### config.mk
export PLATFORM = asap7
export DESIGN_NAME = rtc_tick_gen_flat
export DESIGN_NICKNAME = d
export VERILOG_FILES = /design/src/rtl/rtc_tick_gen_if.sv /design/src/rtl/rtc_tick_gen.sv /design/src/flat_wrapper.sv
export SDC_FILE = /design/constraint.sdc
export NUM_CORES = 1
export LEC_CHECK = 0
export ABC_AREA = 0
export BUFFER_PORTS_ARGS = -buffer_cell BUFx2_ASAP7_75t_R
export CORE_MARGIN = 1.5
export CORE_UTILIZATION = 40
export CORNER = TC
export CTS_BUF_LIST = BUFx8_ASAP7_75t_R
export DETAILED_ROUTE_END_ITERATION = 10
export MAX_ROUTING_LAYER = M5
export PLACE_DENSITY_LB_ADDON = 0.1
export REMOVE_ABC_BUFFERS = 1
export SLEW_MARGIN = 20
export SYNTH_ARGS = -nofsm -noshare
export SYNTH_HDL_FRONTEND = slang
export SYNTH_SLANG_ARGS = --single-unit
### constraint.sdc
# times in ps, capacitances in fF
create_clock -name clk -period 210 [get_ports clk]
set_input_delay 42 -clock clk [delete_from_list [all_inputs] [get_ports clk]]
set_output_delay 42 -clock clk [all_outputs]
set_load 2 [all_outputs]
### src/rtl/rtc_tick_gen_if.sv
// rtl/rtc_tick_gen_if.sv - host-side bundle for the RTC tick generator
// Ports (seen from the tick generator, slave modport):
//   qd_in      in   QD of the upstream ripple counter, asynchronous
//   enable     in   1 = overflow events are counted
//   div_load   in   strobe: load div_value into reload register and counter
//   div_value  in   prescaler reload value, tick every div_value+1 overflows
//   irq_ack    in   strobe: acknowledge the pending interrupt
//   tick       out  1-cycle pulse on prescaler terminal count
//   irq        out  level interrupt request, held until acknowledged
//   overrun    out  a tick arrived while irq was already pending
//   div_count  out  current prescaler down-counter value
interface rtc_tick_gen_if #(
    parameter int DIV_WIDTH = 8
);
    logic                 qd_in;
    logic                 enable;
    logic                 div_load;
    logic [DIV_WIDTH-1:0] div_value;
    logic                 irq_ack;
    logic                 tick;
    logic                 irq;
    logic                 overrun;
    logic [DIV_WIDTH-1:0] div_count;

    modport master (
        output qd_in, enable, div_load, div_value, irq_ack,
        input  tick, irq, overrun, div_count
    );

    modport slave (
        input  qd_in, enable, div_load, div_value, irq_ack,
        output tick, irq, overrun, div_count
    );
endinterface

### src/rtl/rtc_tick_gen.sv
// rtl/rtc_tick_gen.sv - ripple-counter overflow to prescaled tick and latched irq
// Ports:
//   clk    in     system clock, rising edge
//   rst_n  in     asynchronous reset, active low
//   bus    slave  rtc_tick_gen_if (qd_in, enable, div_load, div_value, irq_ack
//                 in; tick, irq, overrun, div_count out)
module rtc_tick_gen #(
    parameter int SYNC_STAGES = 2,
    parameter int DIV_WIDTH   = 8
) (
    input  logic           clk,
    input  logic           rst_n,
    rtc_tick_gen_if.slave  bus
);

    typedef enum logic [1:0] {
        IDLE = 2'd0,
        PEND = 2'd1,
        OVR  = 2'd2
    } irq_state_t;

    logic [SYNC_STAGES-1:0] sync_q;
    logic                   prev_q;
    logic                   ovf_q;
    logic [DIV_WIDTH-1:0]   reload_q;
    logic [DIV_WIDTH-1:0]   count_q;
    logic                   tick_q;
    irq_state_t             state_q;
    irq_state_t             state_d;
    logic                   irq_d;
    logic                   overrun_d;

    // Synchroniser plus edge register. The overflow strobe is itself a flop so
    // a QD fall reaches ovf_q SYNC_STAGES+1 edges later. Only a 1->0 transition
    // of the synced value counts; the reset value of 0 guarantees that a QD
    // already high at reset release is seen as a rising edge and ignored.
    always_ff @(posedge clk or negedge rst_n) begin
        if (!rst_n) begin
            sync_q <= '0;
            prev_q <= 1'b0;
            ovf_q  <= 1'b0;
        end else begin
            sync_q <= {sync_q[SYNC_STAGES-2:0], bus.qd_in};
            prev_q <= sync_q[SYNC_STAGES-1];
            ovf_q  <= prev_q & ~sync_q[SYNC_STAGES-1];
        end
    end

    // Prescaler: a load always wins, even over a coincident overflow, so
    // software reprogramming never emits a spurious tick.
    always_ff @(posedge clk or negedge rst_n) begin
        if (!rst_n) begin
            reload_q <= '0;
            count_q  <= '0;
            tick_q   <= 1'b0;
        end else if (bus.div_load) begin
            reload_q <= bus.div_value;
            count_q  <= bus.div_value;
            tick_q   <= 1'b0;
        end else if (ovf_q && bus.enable) begin
            if (count_q == '0) begin
                tick_q  <= 1'b1;
                count_q <= reload_q;
            end else begin
                tick_q  <= 1'b0;
                count_q <= count_q - 1'b1;
            end
        end else begin
            tick_q <= 1'b0;
        end
    end

    always_ff @(posedge clk or negedge rst_n) begin
        if (!rst_n) begin
            state_q <= IDLE;
        end else begin
            state_q <= state_d;
        end
    end

    // A tick coinciding with an acknowledge consumes the old request and
    // leaves the new one pending, which also clears any overrun.
    always_comb begin
        state_d   = state_q;
        irq_d     = 1'b0;
        overrun_d = 1'b0;
        case (state_q)
            IDLE: begin
                if (tick_q) begin
                    state_d = PEND;
                end
            end
            PEND: begin
                irq_d = 1'b1;
                if (tick_q && !bus.irq_ack) begin
                    state_d = OVR;
                end else if (!tick_q && bus.irq_ack) begin
                    state_d = IDLE;
                end
            end
            OVR: begin
                irq_d     = 1'b1;
                overrun_d = 1'b1;
                if (bus.irq_ack) begin
                    state_d = tick_q ? PEND : IDLE;
                end
            end
            default: begin
                state_d = IDLE;
            end
        endcase
    end

    assign bus.tick      = tick_q;
    assign bus.irq       = irq_d;
    assign bus.overrun   = overrun_d;
    assign bus.div_count = count_q;

endmodule
### src/flat_wrapper.sv
// flat-port wrapper written by rule: the top's interface ports become plain ports
module rtc_tick_gen_flat 
#(
    parameter int SYNC_STAGES = 2,
    parameter int DIV_WIDTH   = 8
)
  (clk, rst_n, bus_qd_in, bus_enable, bus_div_load, bus_div_value, bus_irq_ack, bus_tick, bus_irq, bus_overrun, bus_div_count);
  rtc_tick_gen_if #(.DIV_WIDTH(DIV_WIDTH)) bus_i ();
  input  logic clk;
  input  logic rst_n;
  input wire logic [$bits(bus_i.qd_in)-1:0] bus_qd_in;
  input wire logic [$bits(bus_i.enable)-1:0] bus_enable;
  input wire logic [$bits(bus_i.div_load)-1:0] bus_div_load;
  input wire logic [$bits(bus_i.div_value)-1:0] bus_div_value;
  input wire logic [$bits(bus_i.irq_ack)-1:0] bus_irq_ack;
  output wire logic [$bits(bus_i.tick)-1:0] bus_tick;
  output wire logic [$bits(bus_i.irq)-1:0] bus_irq;
  output wire logic [$bits(bus_i.overrun)-1:0] bus_overrun;
  output wire logic [$bits(bus_i.div_count)-1:0] bus_div_count;
  assign bus_i.qd_in = bus_qd_in;
  assign bus_i.enable = bus_enable;
  assign bus_i.div_load = bus_div_load;
  assign bus_i.div_value = bus_div_value;
  assign bus_i.irq_ack = bus_irq_ack;
  assign bus_tick = bus_i.tick;
  assign bus_irq = bus_i.irq;
  assign bus_overrun = bus_i.overrun;
  assign bus_div_count = bus_i.div_count;
  rtc_tick_gen #(.SYNC_STAGES(SYNC_STAGES), .DIV_WIDTH(DIV_WIDTH)) u_core (.clk(clk), .rst_n(rst_n), .bus(bus_i));
endmodule
======== Word-level counts from Yosys, hierarchy flattened ========
Index checks and enable logic that the tools add are counted.
storage, ports and cells
  bits of input ports ..................... 14
  logic and storage cells ................. 39
  register bits after elaboration ......... 23
  output and inout port bits .............. 11
operators by class
  mux-type cells .......................... 14
  add/sub/neg operators ................... 1
  bitwise operators ....................... 2
  reductions and logical operators ........ 10
  equal/unequal tests ..................... 5
operator list
  cell                                                    count
  two-way mux 8 bit                                       3
  logical NOT 8 bit                                       1
  two-way mux 2 bit                                       4
  subtractor 8 x 1 -> 8 bit (second input constant)       1
  two-way mux 1 bit                                       6
  one-hot mux 2 bit (3 select lines)                      1
  logical AND 1 bit                                       3
  inequality test 3 x 1 -> 1 bit (second input constant)  1
  AND reduction 3 bit                                     1
  == test 2 x 1 -> 1 bit (second input constant)          1
  == test 2 bit (second input constant)                   1
  logical NOT 1 bit                                       2
  logical NOT 2 bit                                       1
  inequality test 2 x 1 -> 1 bit (second input constant)  1
  inequality test 2 bit (second input constant)           1
  nonzero test 2 bit                                      1
  OR reduction 2 bit                                      1
  AND 1 bit                                               1
  NOT 1 bit                                               1

======== Logic depth before layout (Yosys ltp) ========
Gate-level depths: netlist (run 1).
  word-level depth ........................ 5
  depth in mapped cells ................... 5
  depth with buffers taken out ............ 4

======== Least setup slack after synthesis (run 1) ========
No wires, ideal clock.
  path kind ............................... flip-flop to flip-flop
  start point ............................. register u_core.count_q[2] (netlist: u_core.bus.div_count[2])
  end point ............................... register u_core.count_q[6] (netlist: u_core.bus.div_count[6])
  setup time .............................. 20.6 ps
  path buffers ............................ 0
  cell stages (with the launch flop) ...... 5
  path slack .............................. -21.7 ps
  clock period less this slack ............ 231.7 ps
  data arrival time ....................... 211.1 ps
  required time ........................... 189.4 ps
  path through ............................ DFFASRHQNx1 -> AND5x2 -> AND3x4 -> AND4x1 -> AO221x2
on the way
  word-level cells in the longest chain between the ends .. 4
  elaborated cells on any way between the ends .. 5
  those cells by class .................... add/sub (1); mux (3); reduce/logical (1)
ends and longest elaborated chain
  item                                                                   RTL line                                text
  start, declared                                                        rtc_tick_gen.sv:26                      logic [DIV_WIDTH-1:0] count_q;
  start signal, assigned                                                 rtc_tick_gen.sv:58                      count_q <= bus.div_value;
  start signal, assigned                                                 rtc_tick_gen.sv:63                      count_q <= reload_q;
  start signal, assigned                                                 rtc_tick_gen.sv:66                      count_q <= count_q - 1'b1;
  subtractor 8 x 1 -> 8 bit / logical NOT 8 bit (equally long branches)  rtc_tick_gen.sv:66, rtc_tick_gen.sv:61
  two-way mux 8 bit (*)                                                  rtc_tick_gen.sv:61                      if (count_q == '0) begin
  two-way mux 8 bit (*)                                                  rtc_tick_gen.sv:60                      end else if (ovf_q && bus.enable) begin
  two-way mux 8 bit (*)                                                  rtc_tick_gen.sv:56                      end else if (bus.div_load) begin
Mark *: on every way between the ends. The rest lies on a longest branch, timed or not. The select of a mux whose other input is x is not followed.
A chain may end at the register's enable or synchronous reset.

======== Final worst setup path (run 1) ========
  start point ............................. register u_core.count_q[1] (netlist: u_core.bus.div_count[1])
  end point ............................... register u_core.count_q[3] (netlist: u_core.bus.div_count[3])
Same word-level chain as after synthesis.

==> flow_summary.json, run 1 <==
{
  "starting_density_of_the_core_pct": 41.4,
  "detail_route.vias_per_cell": 5.42,
  "cts_buffer_depth": 2,
  "tightestPinTransition_ps": 102,
  "pre_cts_slack_ps": -20.7,
  "post_route_cells_drive_above_1_share_pct": 46.5,
  "drt-initial-drc-count": 30,
  "synth.yosys.warnings": 1,
  "layout.cells.most_common_list": "BUFx3 (26), DFFASRHQNx1 (23), TIEHIx1 (23), BUFx2 (17), INVx1 (16)",
  "grt_max_degree": 24,
  "status": "finished with violations",
  "class_of_the_most_critical_hold_timing_path": "input port to async pin",
  "overall_power_after_layout_w": 0.000284,
  "ant_nets": 0,
  "final_cycle_share_pct": 107,
  "synth_largest_type_area_fraction_pct": 48.9,
  "clkSinkCount": 23,
  "path_cells": "BUFx3 > AND3x1 > XNOR2x2 > OA211x2 > AOI221x1",
  "max_slew_margin_pct": 68.2,
  "setup_crit_start_kind": "register",
  "crit_path_start": "u_core.bus.div_count[1]",
  "first_pass_iters": 2,
  "syn-instance-count": 117,
  "cts.root.buffer_cell": "BUFx8",
  "seq_area_frac_synth_pct": 48.9,
  "endpoint_kind": "register",
  "peak_freq_mhz": 4470,
  "h_tree_levels": 1,
  "netlist_area_pre_place_um2": 17.8,
  "p_sw_share_pct": 29.4,
  "cts.clk_slew.worst_paths_ps": 17,
  "critical_path.reg2reg.startpoint": "u_core.bus.div_count[1]",
  "dp_hpwl_um": 262,
  "tritoncts.num_buffers": 3,
  "share_seq_of_total_power_pct": 41.9,
  "place.gp.congestion": 0.518,
  "cap_viol_max_count": 0,
  "floorplan.core_area_um2": 43.0,
  "antenna-diode-count": 0,
  "routed-via-count": 1274,
  "grt_pass1_vias": 1280,
  "setup-violations-final": 9,
  "totalWireLength_um": 360,
  "worst-path-max-fanout": 4,
  "nNetsFinal": 202,
  "timing_hold_violations_final": 0,
  "slowest_stage": "DFFASRHQNx1",
  "clkPwrFrac_pct": 32.0,
  "yosys_register_bits": 23,
  "wire_length_of_the_first_global_routing_pass_um": 579,
  "clock_skew_ps": 1.91,
  "cp_top_family": "flip-flops",
  "placement.io_buffers": 24,
  "wl_per_instance_um": 1.53,
  "crit_buf_inv": 1,
  "design.die.area_um2": 93.6,
  "global_route.usage.total_pct": 6.45,
  "netlist_top_cells_area": "DFFASRHQNx1 (49%), INVx1 (5.2%), AND3x1 (3.9%), AND4x1 (3.4%), NOR2x1 (3.4%)",
  "combinationalPowerShare_pct": 26.1,
  "fp-row-count": 24,
  "p_int_w": 0.000200,
  "synthDistinctLibCells": 27,
  "die_width_um": 9.67,
  "post-route-worst-setup-slack_ps": -13.9,
  "max_stage_delay_ps": 71,
  "synthesis.area_per_instance_um2": 0.152,
  "max-vdd-ir-drop_mv": 3.21,
  "stdcell_area_um2": 24.8,
  "timing.critical_path.required_ps": 238,
  "ioPinCount": 25,
  "critPathArrivalTime_ps": 252,
  "slew_viol_final": 0,
  "overflow": 0,
  "chipHeight_um": 9.67,
  "p_per_area_nw_per_um2": 11400,
  "dpl_cell_area_um2": 22.7,
  "drcViolationCount": 0,
  "min_period_ps": 224,
  "cellLeakagePower_nw": 18.1,
  "failed_checks": "setup timing",
  "worst_skew_pair.late_latency_ps": 45,
  "timing.setup.tns_ps": -76.8,
  "p_switching_w": 0.0000832,
  "timing_worst_setup_path_type": "register to register",
  "grt_setup_unrepaired": "yes",
  "layout_commonest_cell": "BUFx3",
  "tritoncts": "built",
  "synthToLayoutAreaGrowth_pct": 39.4,
  "synth_top_area_cell": "DFFASRHQNx1"
}
==> synthesized netlist by cell type <==
cell type,instances
BUFx2,2
XOR2x2,1
AND2x2,6
BUFx3,2
AND4x1,6
OR2x2,3
TIEHIx1,1
AOI221x1,1
AO221x2,1
MAJx2,1
XNOR2x2,3
OR3x1,1
AO21x1,5
AND3x1,8
OA31x2,2
NOR2x1,7
OA211x2,5
NAND3x1,1
AOI211x1,3
AND5x2,1
AND3x4,1
INVx1,21
OA21x2,5
DFFASRHQNx1,23
AOI21x1,2
NAND2x1,4
OA22x2,1
==> power groups by stage <==
stage	registers, W	logic, W	clock network, W
2_1_floorplan	0.000122	0.0000354	0
3_3_place_gp	0.000121	0.0000623	0
3_5_place_dp	0.000121	0.0000625	0
4_1_cts	0.000119	0.0000684	0.0000913
5_1_grt	0.000119	0.0000781	0.0000951
6_report	0.000119	0.0000741	0.0000907
==> cell type report <==
cell class              count  area, um2
clock inverters             1     0.0437
fillers                   250       18.2
tie cells                  23       1.01
flip-flops and latches     23       8.72
clock buffers               3      0.525
multi-input cells          68       7.87
repair buffers             48       4.24
inverters                  21       1.04
well taps                  48       1.40
==> cells by family after synthesis <==
kind of cell	count (synthesis)	synth area share, %
flip-flops	23	48.9
adder cells (fa/ha/maj)	1	0.736
XOR/XNOR	4	3.60
other	1	0.245
buffers and inverters	25	6.96
AND/OR/NAND/NOR	38	21.4
AO/OA/AOI/OAI	25	18.2
==> flip-flops by register name, summed over array words and instances (netlist names) <==
register and count:
u_core.bus.div_count 8, u_core.reload_q 8, u_core.state_q 2, u_core.sync_q 2
u_core.bus.tick 1, u_core.ovf_q 1, u_core.prev_q 1
==> worst register-to-register path: stages, from the launching register on <==
cell	delay, ps
DFFASRHQNx1	71
BUFx3	28
AND3x1	27
XNOR2x2	35
OA211x2	31
AOI221x1	15
==> path summary, 6_finish.rpt <==
| check | to | slack, ps | depth (start not counted) |
|---|---|---|---|
| setup reg to reg | u_core.bus.div_count[3] | -14 | 5 |
| min in group clk | u_core.sync_q[0] | 14 | 2 |
| hold / removal | u_core.bus.div_count[4] | 9 | 1 |
| setup / recovery | u_core.bus.div_count[3] | -14 | 5 |
| hold reg to reg | u_core.sync_q[1] | 47 | 1 |
| max in group asynchronous | u_core.ovf_q | 178 | 1 |
==> routing by layer <==
metal,track usage [%],wire length [um]
M2,10.9,144
M3,9.75,176
M4,1.70,22
M5,1.86,16
M6,-,0
M7,-,0
==> per-stage QoR <==
step           util [%]  cells  hold slack, ps
6_report           57.7    235            9.34
5_1_grt            57.7    235            12.7
4_1_cts            56.2    230            11.6
3_5_place_dp       52.6    219            47.1
3_3_place_gp       52.6    219            46.7
2_1_floorplan         -    135            20.8
==> repair_timing <==
item | in CTS | in global routing
endpoints found under the hold margin | 1 | 0
pin swaps | 3 | 5
setup buffers | 6 | 6
setup endpoints to repair | 15 | 17
resized for setup | 16 | 6
hold buffers | 1 | 0
No activity file was read; power rests on OpenSTA's default activity.
==> run 2, diff against run 1 <==
--- a/config.mk
+++ b/config.mk
@@ -13,7 +13,6 @@
 export CTS_BUF_LIST = BUFx8_ASAP7_75t_R
 export DETAILED_ROUTE_END_ITERATION = 10
 export MAX_ROUTING_LAYER = M5
-export PLACE_DENSITY_LB_ADDON = 0.1
 export REMOVE_ABC_BUFFERS = 1
 export SLEW_MARGIN = 20
 export SYNTH_ARGS = -nofsm -noshare
==> flow_summary.json, run 2 (synthesized netlist as in run 1, its figures left out) <==
{
  "cellLeakagePower_nw": 18.8,
  "fillerInstances": 231,
  "timing_worst_setup_path_type": "register to register",
  "overflow": 0,
  "layout.cells.most_common_list": "BUFx3 (25), DFFASRHQNx1 (23), TIEHIx1 (23), BUFx2 (16), INVx1 (15)",
  "slew_viol_final": 0,
  "peak_freq_mhz": 4450,
  "setup-violations-final": 10,
  "p_switching_w": 0.0000851,
  "post-route-worst-setup-slack_ps": -14.7,
  "share_seq_of_total_power_pct": 41.0,
  "wl_per_instance_um": 1.53,
  "chipHeight_um": 9.67,
  "post_route_cells_drive_above_1_share_pct": 47.9,
  "endpoint_kind": "register",
  "p_per_area_nw_per_um2": 11400,
  "clkPwrFrac_pct": 32.1,
  "failed_checks": "setup timing",
  "tritoncts.num_buffers": 3,
  "routed-via-count": 1314,
  "timing_hold_violations_final": 0,
  "post_layout_nonfiller_instances": 236,
  "synthToLayoutAreaGrowth_pct": 41.5,
  "critPathArrivalTime_ps": 253,
  "max_slew_margin_pct": 67.4,
  "timing.critical_path.required_ps": 238,
  "grt_setup_unrepaired": "yes",
  "drcViolationCount": 0,
  "clock_skew_ps": 2.08,
  "p_int_w": 0.000203,
  "worst-path-max-fanout": 4,
  "overall_power_after_layout_w": 0.000288,
  "min_period_ps": 225,
  "grt_max_degree": 24,
  "setup_crit_start_kind": "register",
  "combinationalPowerShare_pct": 26.9,
  "p_sw_share_pct": 29.6,
  "starting_density_of_the_core_pct": 41.4,
  "place.detailed.instances": 217,
  "die_width_um": 9.67,
  "floorplan.core_area_um2": 43.0,
  "h_tree_levels": 1,
  "max-vdd-ir-drop_mv": 3.63,
  "grt_pass1_vias": 1325,
  "globalRoutem3Util_pct": 10.5,
  "drt-initial-drc-count": 6,
  "globalRoutem4Util_pct": 1.21,
  "ioPinCount": 25,
  "first_pass_iters": 2,
  "clkSinkCount": 23,
  "wire_length_of_the_first_global_routing_pass_um": 575,
  "stdcell_area_um2": 25.2,
  "globalRoutem2Util_pct": 10.5,
  "design.die.area_um2": 93.6,
  "layout_commonest_cell": "BUFx3",
  "final_cycle_share_pct": 107,
  "detail_route.vias_per_cell": 5.57,
  "nNetsFinal": 203,
  "global_route.usage.total_pct": 6.48,
  "class_of_the_most_critical_hold_timing_path": "input port to async pin",
  "tritoncts": "built",
  "grt_most_used_layer": "M3",
  "placement.io_buffers": 24,
  "worst_hold_slack_ps": 7.85,
  "antenna-diode-count": 0,
  "cts.root.buffer_cell": "BUFx8",
  "dpl_cell_area_um2": 22.5,
  "fp-row-count": 24,
  "worst_skew_pair.late_latency_ps": 46,
  "place.gp.congestion": 0.555,
  "totalWireLength_um": 361,
  "status": "finished with violations",
  "cts.clk_slew.worst_paths_ps": 17,
  "cts_buffer_depth": 2,
  "cap_viol_max_count": 0,
  "dp_hpwl_um": 268,
  "tightestPinTransition_ps": 104,
  "ant_nets": 0
}
[run 2: cell count changes in the layout (fill, tap and decap cells not counted), sizes merged]
cell  previous run  this run
BUF             51        52
[run 2: critical path, stage by stage (launching register included)]
cell	delay (ps)
DFFASRHQNx1	69
BUFx3	29
AND3x1	27
XNOR2x2	35
OA211x2	31
AOI221x1	16
[run 2: cell type report]
type,instances,area (um2),area share [%]
clock inverter,1,0.0583,0.231
inverter,21,1.05,4.16
multi-input combinational,68,7.93,31.5
timing repair buffer,49,4.52,17.9
clock buffer,3,0.525,2.08
tie,23,1.01,3.99
sequential,23,8.72,34.6
tap,48,1.40,5.55
[run 2: final timing paths]
check / from / to / slack (ps) / cells after the start
setup / recovery: u_core.bus.div_count[0] / u_core.bus.div_count[3] / -15 / 5
hold / removal: rst_n / u_core.state_q[0] / 8 / 1
hold reg to reg: u_core.sync_q[0] / u_core.sync_q[1] / 47 / 1
min in group clk: bus_qd_in / u_core.sync_q[0] / 14 / 2
max in group asynchronous: rst_n / u_core.reload_q[3] / 176 / 1
setup reg to reg: u_core.bus.div_count[0] / u_core.bus.div_count[3] / -15 / 5
[run 2: power groups by stage]
stage | clock, W | sequential [W] | combinational (W)
floorplan | 0 | 0.000122 | 0.0000354
global placement | 0 | 0.000121 | 0.0000613
detailed placement | 0 | 0.000121 | 0.0000618
CTS | 0.0000938 | 0.000118 | 0.0000709
global route | 0.0000964 | 0.000119 | 0.0000814
finish | 0.0000924 | 0.000118 | 0.0000774
[run 2: per-stage QoR]
stage	utilization (%)	TNS, ps	setup WS [ps]
after CTS	56.9	-86.1	-13.9
final	58.6	-83.1	-14.7
after detailed placement	52.4	-55.6	-19.7
after floorplan	-	-37.9	-21.9
after global placement	52.4	-42.0	-17.0
after global routing	58.6	-143	-20.7
[run 2: metal layers]
metal  part of all wire (%)  up-vias  wire length, um
M7                        0        -                0
M6                        0        0                0
M5                      5.0        0               18
M4                      6.4       16               23
M3                       50       62              179
M2                       39      726              139
M1                        -      510                -
[run 2: what timing repair did]
item	in CTS	in global routing
hold endpoints to repair	1	0
setup buffers	9	5
endpoints found under the setup margin	13	16
hold buffers	1	0
pin swaps	2	4
gates cloned	0	0
gates resized for setup	19	8
==> run 3, diff against run 2 <==
--- a/config.mk
+++ b/config.mk
@@ -7,10 +7,11 @@
 export LEC_CHECK = 0
 export ABC_AREA = 0
 export BUFFER_PORTS_ARGS = -buffer_cell BUFx2_ASAP7_75t_R
+export CORE_ASPECT_RATIO = 2
 export CORE_MARGIN = 1.5
 export CORE_UTILIZATION = 40
 export CORNER = TC
-export CTS_BUF_LIST = BUFx8_ASAP7_75t_R
+export CTS_BUF_LIST = BUFx4_ASAP7_75t_R
 export DETAILED_ROUTE_END_ITERATION = 10
 export MAX_ROUTING_LAYER = M5
 export REMOVE_ABC_BUFFERS = 1
==> flow_summary.json, run 3 (synthesized netlist as in run 1, its figures left out) <==
{
  "status": "finished with violations",
  "failed_checks": "setup timing",
  "max_slew_margin_pct": 68.1,
  "layout_commonest_cell": "BUFx3",
  "layout.cells.most_common_list": "BUFx3 (30), DFFASRHQNx1 (23), TIEHIx1 (23), BUFx2 (17), INVx1 (13)",
  "final_cycle_share_pct": 110,
  "synthToLayoutAreaGrowth_pct": 46.7,
  "placement.io_buffers": 24,
  "cts.clk_slew.worst_paths_ps": 24,
  "slew_viol_final": 0,
  "drcViolationCount": 0,
  "r2r_setup_slack_ps": -21,
  "floorplan.core_area_um2": 43.1,
  "cap_viol_max_count": 0,
  "h_tree_levels": 1,
  "cellLeakagePower_nw": 19.3,
  "worst-path-max-fanout": 4,
  "cts.root.buffer_cell": "BUFx4",
  "share_seq_of_total_power_pct": 44.1,
  "grt_setup_unrepaired": "yes",
  "min_period_ps": 231,
  "tritoncts": "built",
  "die_width_um": 7.72,
  "wl_per_instance_um": 1.42,
  "p_per_area_nw_per_um2": 10200,
  "post-route-worst-setup-slack_ps": -20.9,
  "fp-row-count": 34,
  "timing.setup.tns_ps": -190,
  "grt_max_degree": 24,
  "starting_density_of_the_core_pct": 41.3,
  "path_cells": "BUFx3 > AND5x2 > AND3x4 > AND4x1 > AO221x2",
  "fin_util_pct": 60.6,
  "endpoint_kind": "register",
  "design.die.area_um2": 96.0,
  "ioPinCount": 25,
  "wire_length_of_the_first_global_routing_pass_um": 610,
  "p_int_w": 0.000183,
  "p_switching_w": 0.0000840,
  "critPathArrivalTime_ps": 270,
  "tritoncts.num_buffers": 3,
  "first_pass_iters": 2,
  "setup_crit_start_kind": "register",
  "timing_worst_setup_path_type": "register to register",
  "nNetsFinal": 210,
  "timing.critical_path.required_ps": 249,
  "grt_pass1_vias": 1339,
  "detail_route.vias_per_cell": 5.08,
  "class_of_the_most_critical_hold_timing_path": "input port to register",
  "clkSinkCount": 23,
  "clkPwrFrac_pct": 25.4,
  "max-vdd-ir-drop_mv": 5.00,
  "post_route_cells_drive_above_1_share_pct": 50.8,
  "overflow": 0,
  "totalWireLength_um": 374,
  "global_route.usage.total_pct": 6.52,
  "slowest_stage": "DFFASRHQNx1",
  "max_stage_delay_ps": 64,
  "peak_freq_mhz": 4330,
  "setup-violations-final": 16,
  "ant_nets": 0,
  "place.gp.congestion": 0.572,
  "cts_buffer_depth": 2,
  "p_sw_share_pct": 31.5,
  "chipHeight_um": 12.4,
  "worst_skew_pair.late_latency_ps": 54,
  "routed-via-count": 1336,
  "timing_hold_violations_final": 0,
  "antenna-diode-count": 0,
  "pre_cts_slack_ps": -13.5,
  "drt-initial-drc-count": 42,
  "combinationalPowerShare_pct": 30.5,
  "dp_hpwl_um": 286,
  "dpl_cell_area_um2": 23.3,
  "tightestPinTransition_ps": 102,
  "overall_power_after_layout_w": 0.000267,
  "clock_skew_ps": 3.13,
  "stdcell_area_um2": 26.1
}
-- run 3: changes by cell type in the layout (fill, tap and decap cells not counted), sizes merged --
cell	change
BUF	+7
-- run 3: stage by stage --
| step | std cells | hold WS, ps |
|---|---|---|
| 6_report | 263 | 7.26 |
| 5_1_grt | 263 | 5.96 |
| 4_1_cts | 257 | 0.412 |
| 3_5_place_dp | 240 | 47.5 |
| 3_3_place_gp | 240 | 46.9 |
| 2_1_floorplan | 135 | 20.8 |
-- run 3: power by group through the flow --
stage	combinational (W)	sequential, W	clock (W)
detailed placement	0.0000634	0.000121	0
finish	0.0000814	0.000118	0.0000676
global route	0.0000854	0.000118	0.0000730
floorplan	0.0000354	0.000122	0
global placement	0.0000630	0.000121	0
CTS	0.0000788	0.000118	0.0000688
-- run 3: area by class of cell --
class	instances	area (um2)
clock inverter	1	0.0583
fill	267	17.0
clock buffer	3	0.306
tie	23	1.01
multi-input combinational	68	7.83
timing repair buffer	56	5.18
sequential	23	8.72
inverter	21	1.06
tap	68	1.98
-- run 3: per-layer routing --
layer  global-route usage [%]  vias to the layer above  wire length, um
M2                       9.87                      736              135
M1                          -                      524                -
M4                      0.871                       12               17
M5                       2.23                        0               18
M3                       11.1                       64              202
M6                          -                        0                0
M7                          -                        -                0
-- run 3: worst paths after layout --
kind	startpoint	endpoint	depth (start not counted)
max	u_core.bus.div_count[3]	u_core.bus.div_count[6]	5
max in group asynchronous	rst_n	u_core.bus.div_count[3]	2
min reg2reg	u_core.sync_q[0]	u_core.sync_q[1]	1
min	bus_div_value[0]	u_core.reload_q[0]	2
min in group asynchronous	rst_n	u_core.bus.div_count[7]	2
max reg2reg	u_core.bus.div_count[3]	u_core.bus.div_count[6]	5
-- run 3: what timing repair did --
action,4_1_cts,5_1_grt
cloned,0,0
hold endpoints to repair,1,3
setup buffers,12,4
gates resized for setup,29,3
hold buffers,1,2
setup endpoints to repair,16,20
pin swaps,6,3
-- run 3: worst max-delay path: cells and delay by family (launching register included) --
| family | cells | cell delay, ps |
|---|---|---|
| AOI/OAI and AO/OA | 1 | 22 |
| buffers and inverters | 1 | 23 |
| DFF | 1 | 64 |
| and+or+nand+nor | 3 | 108 |
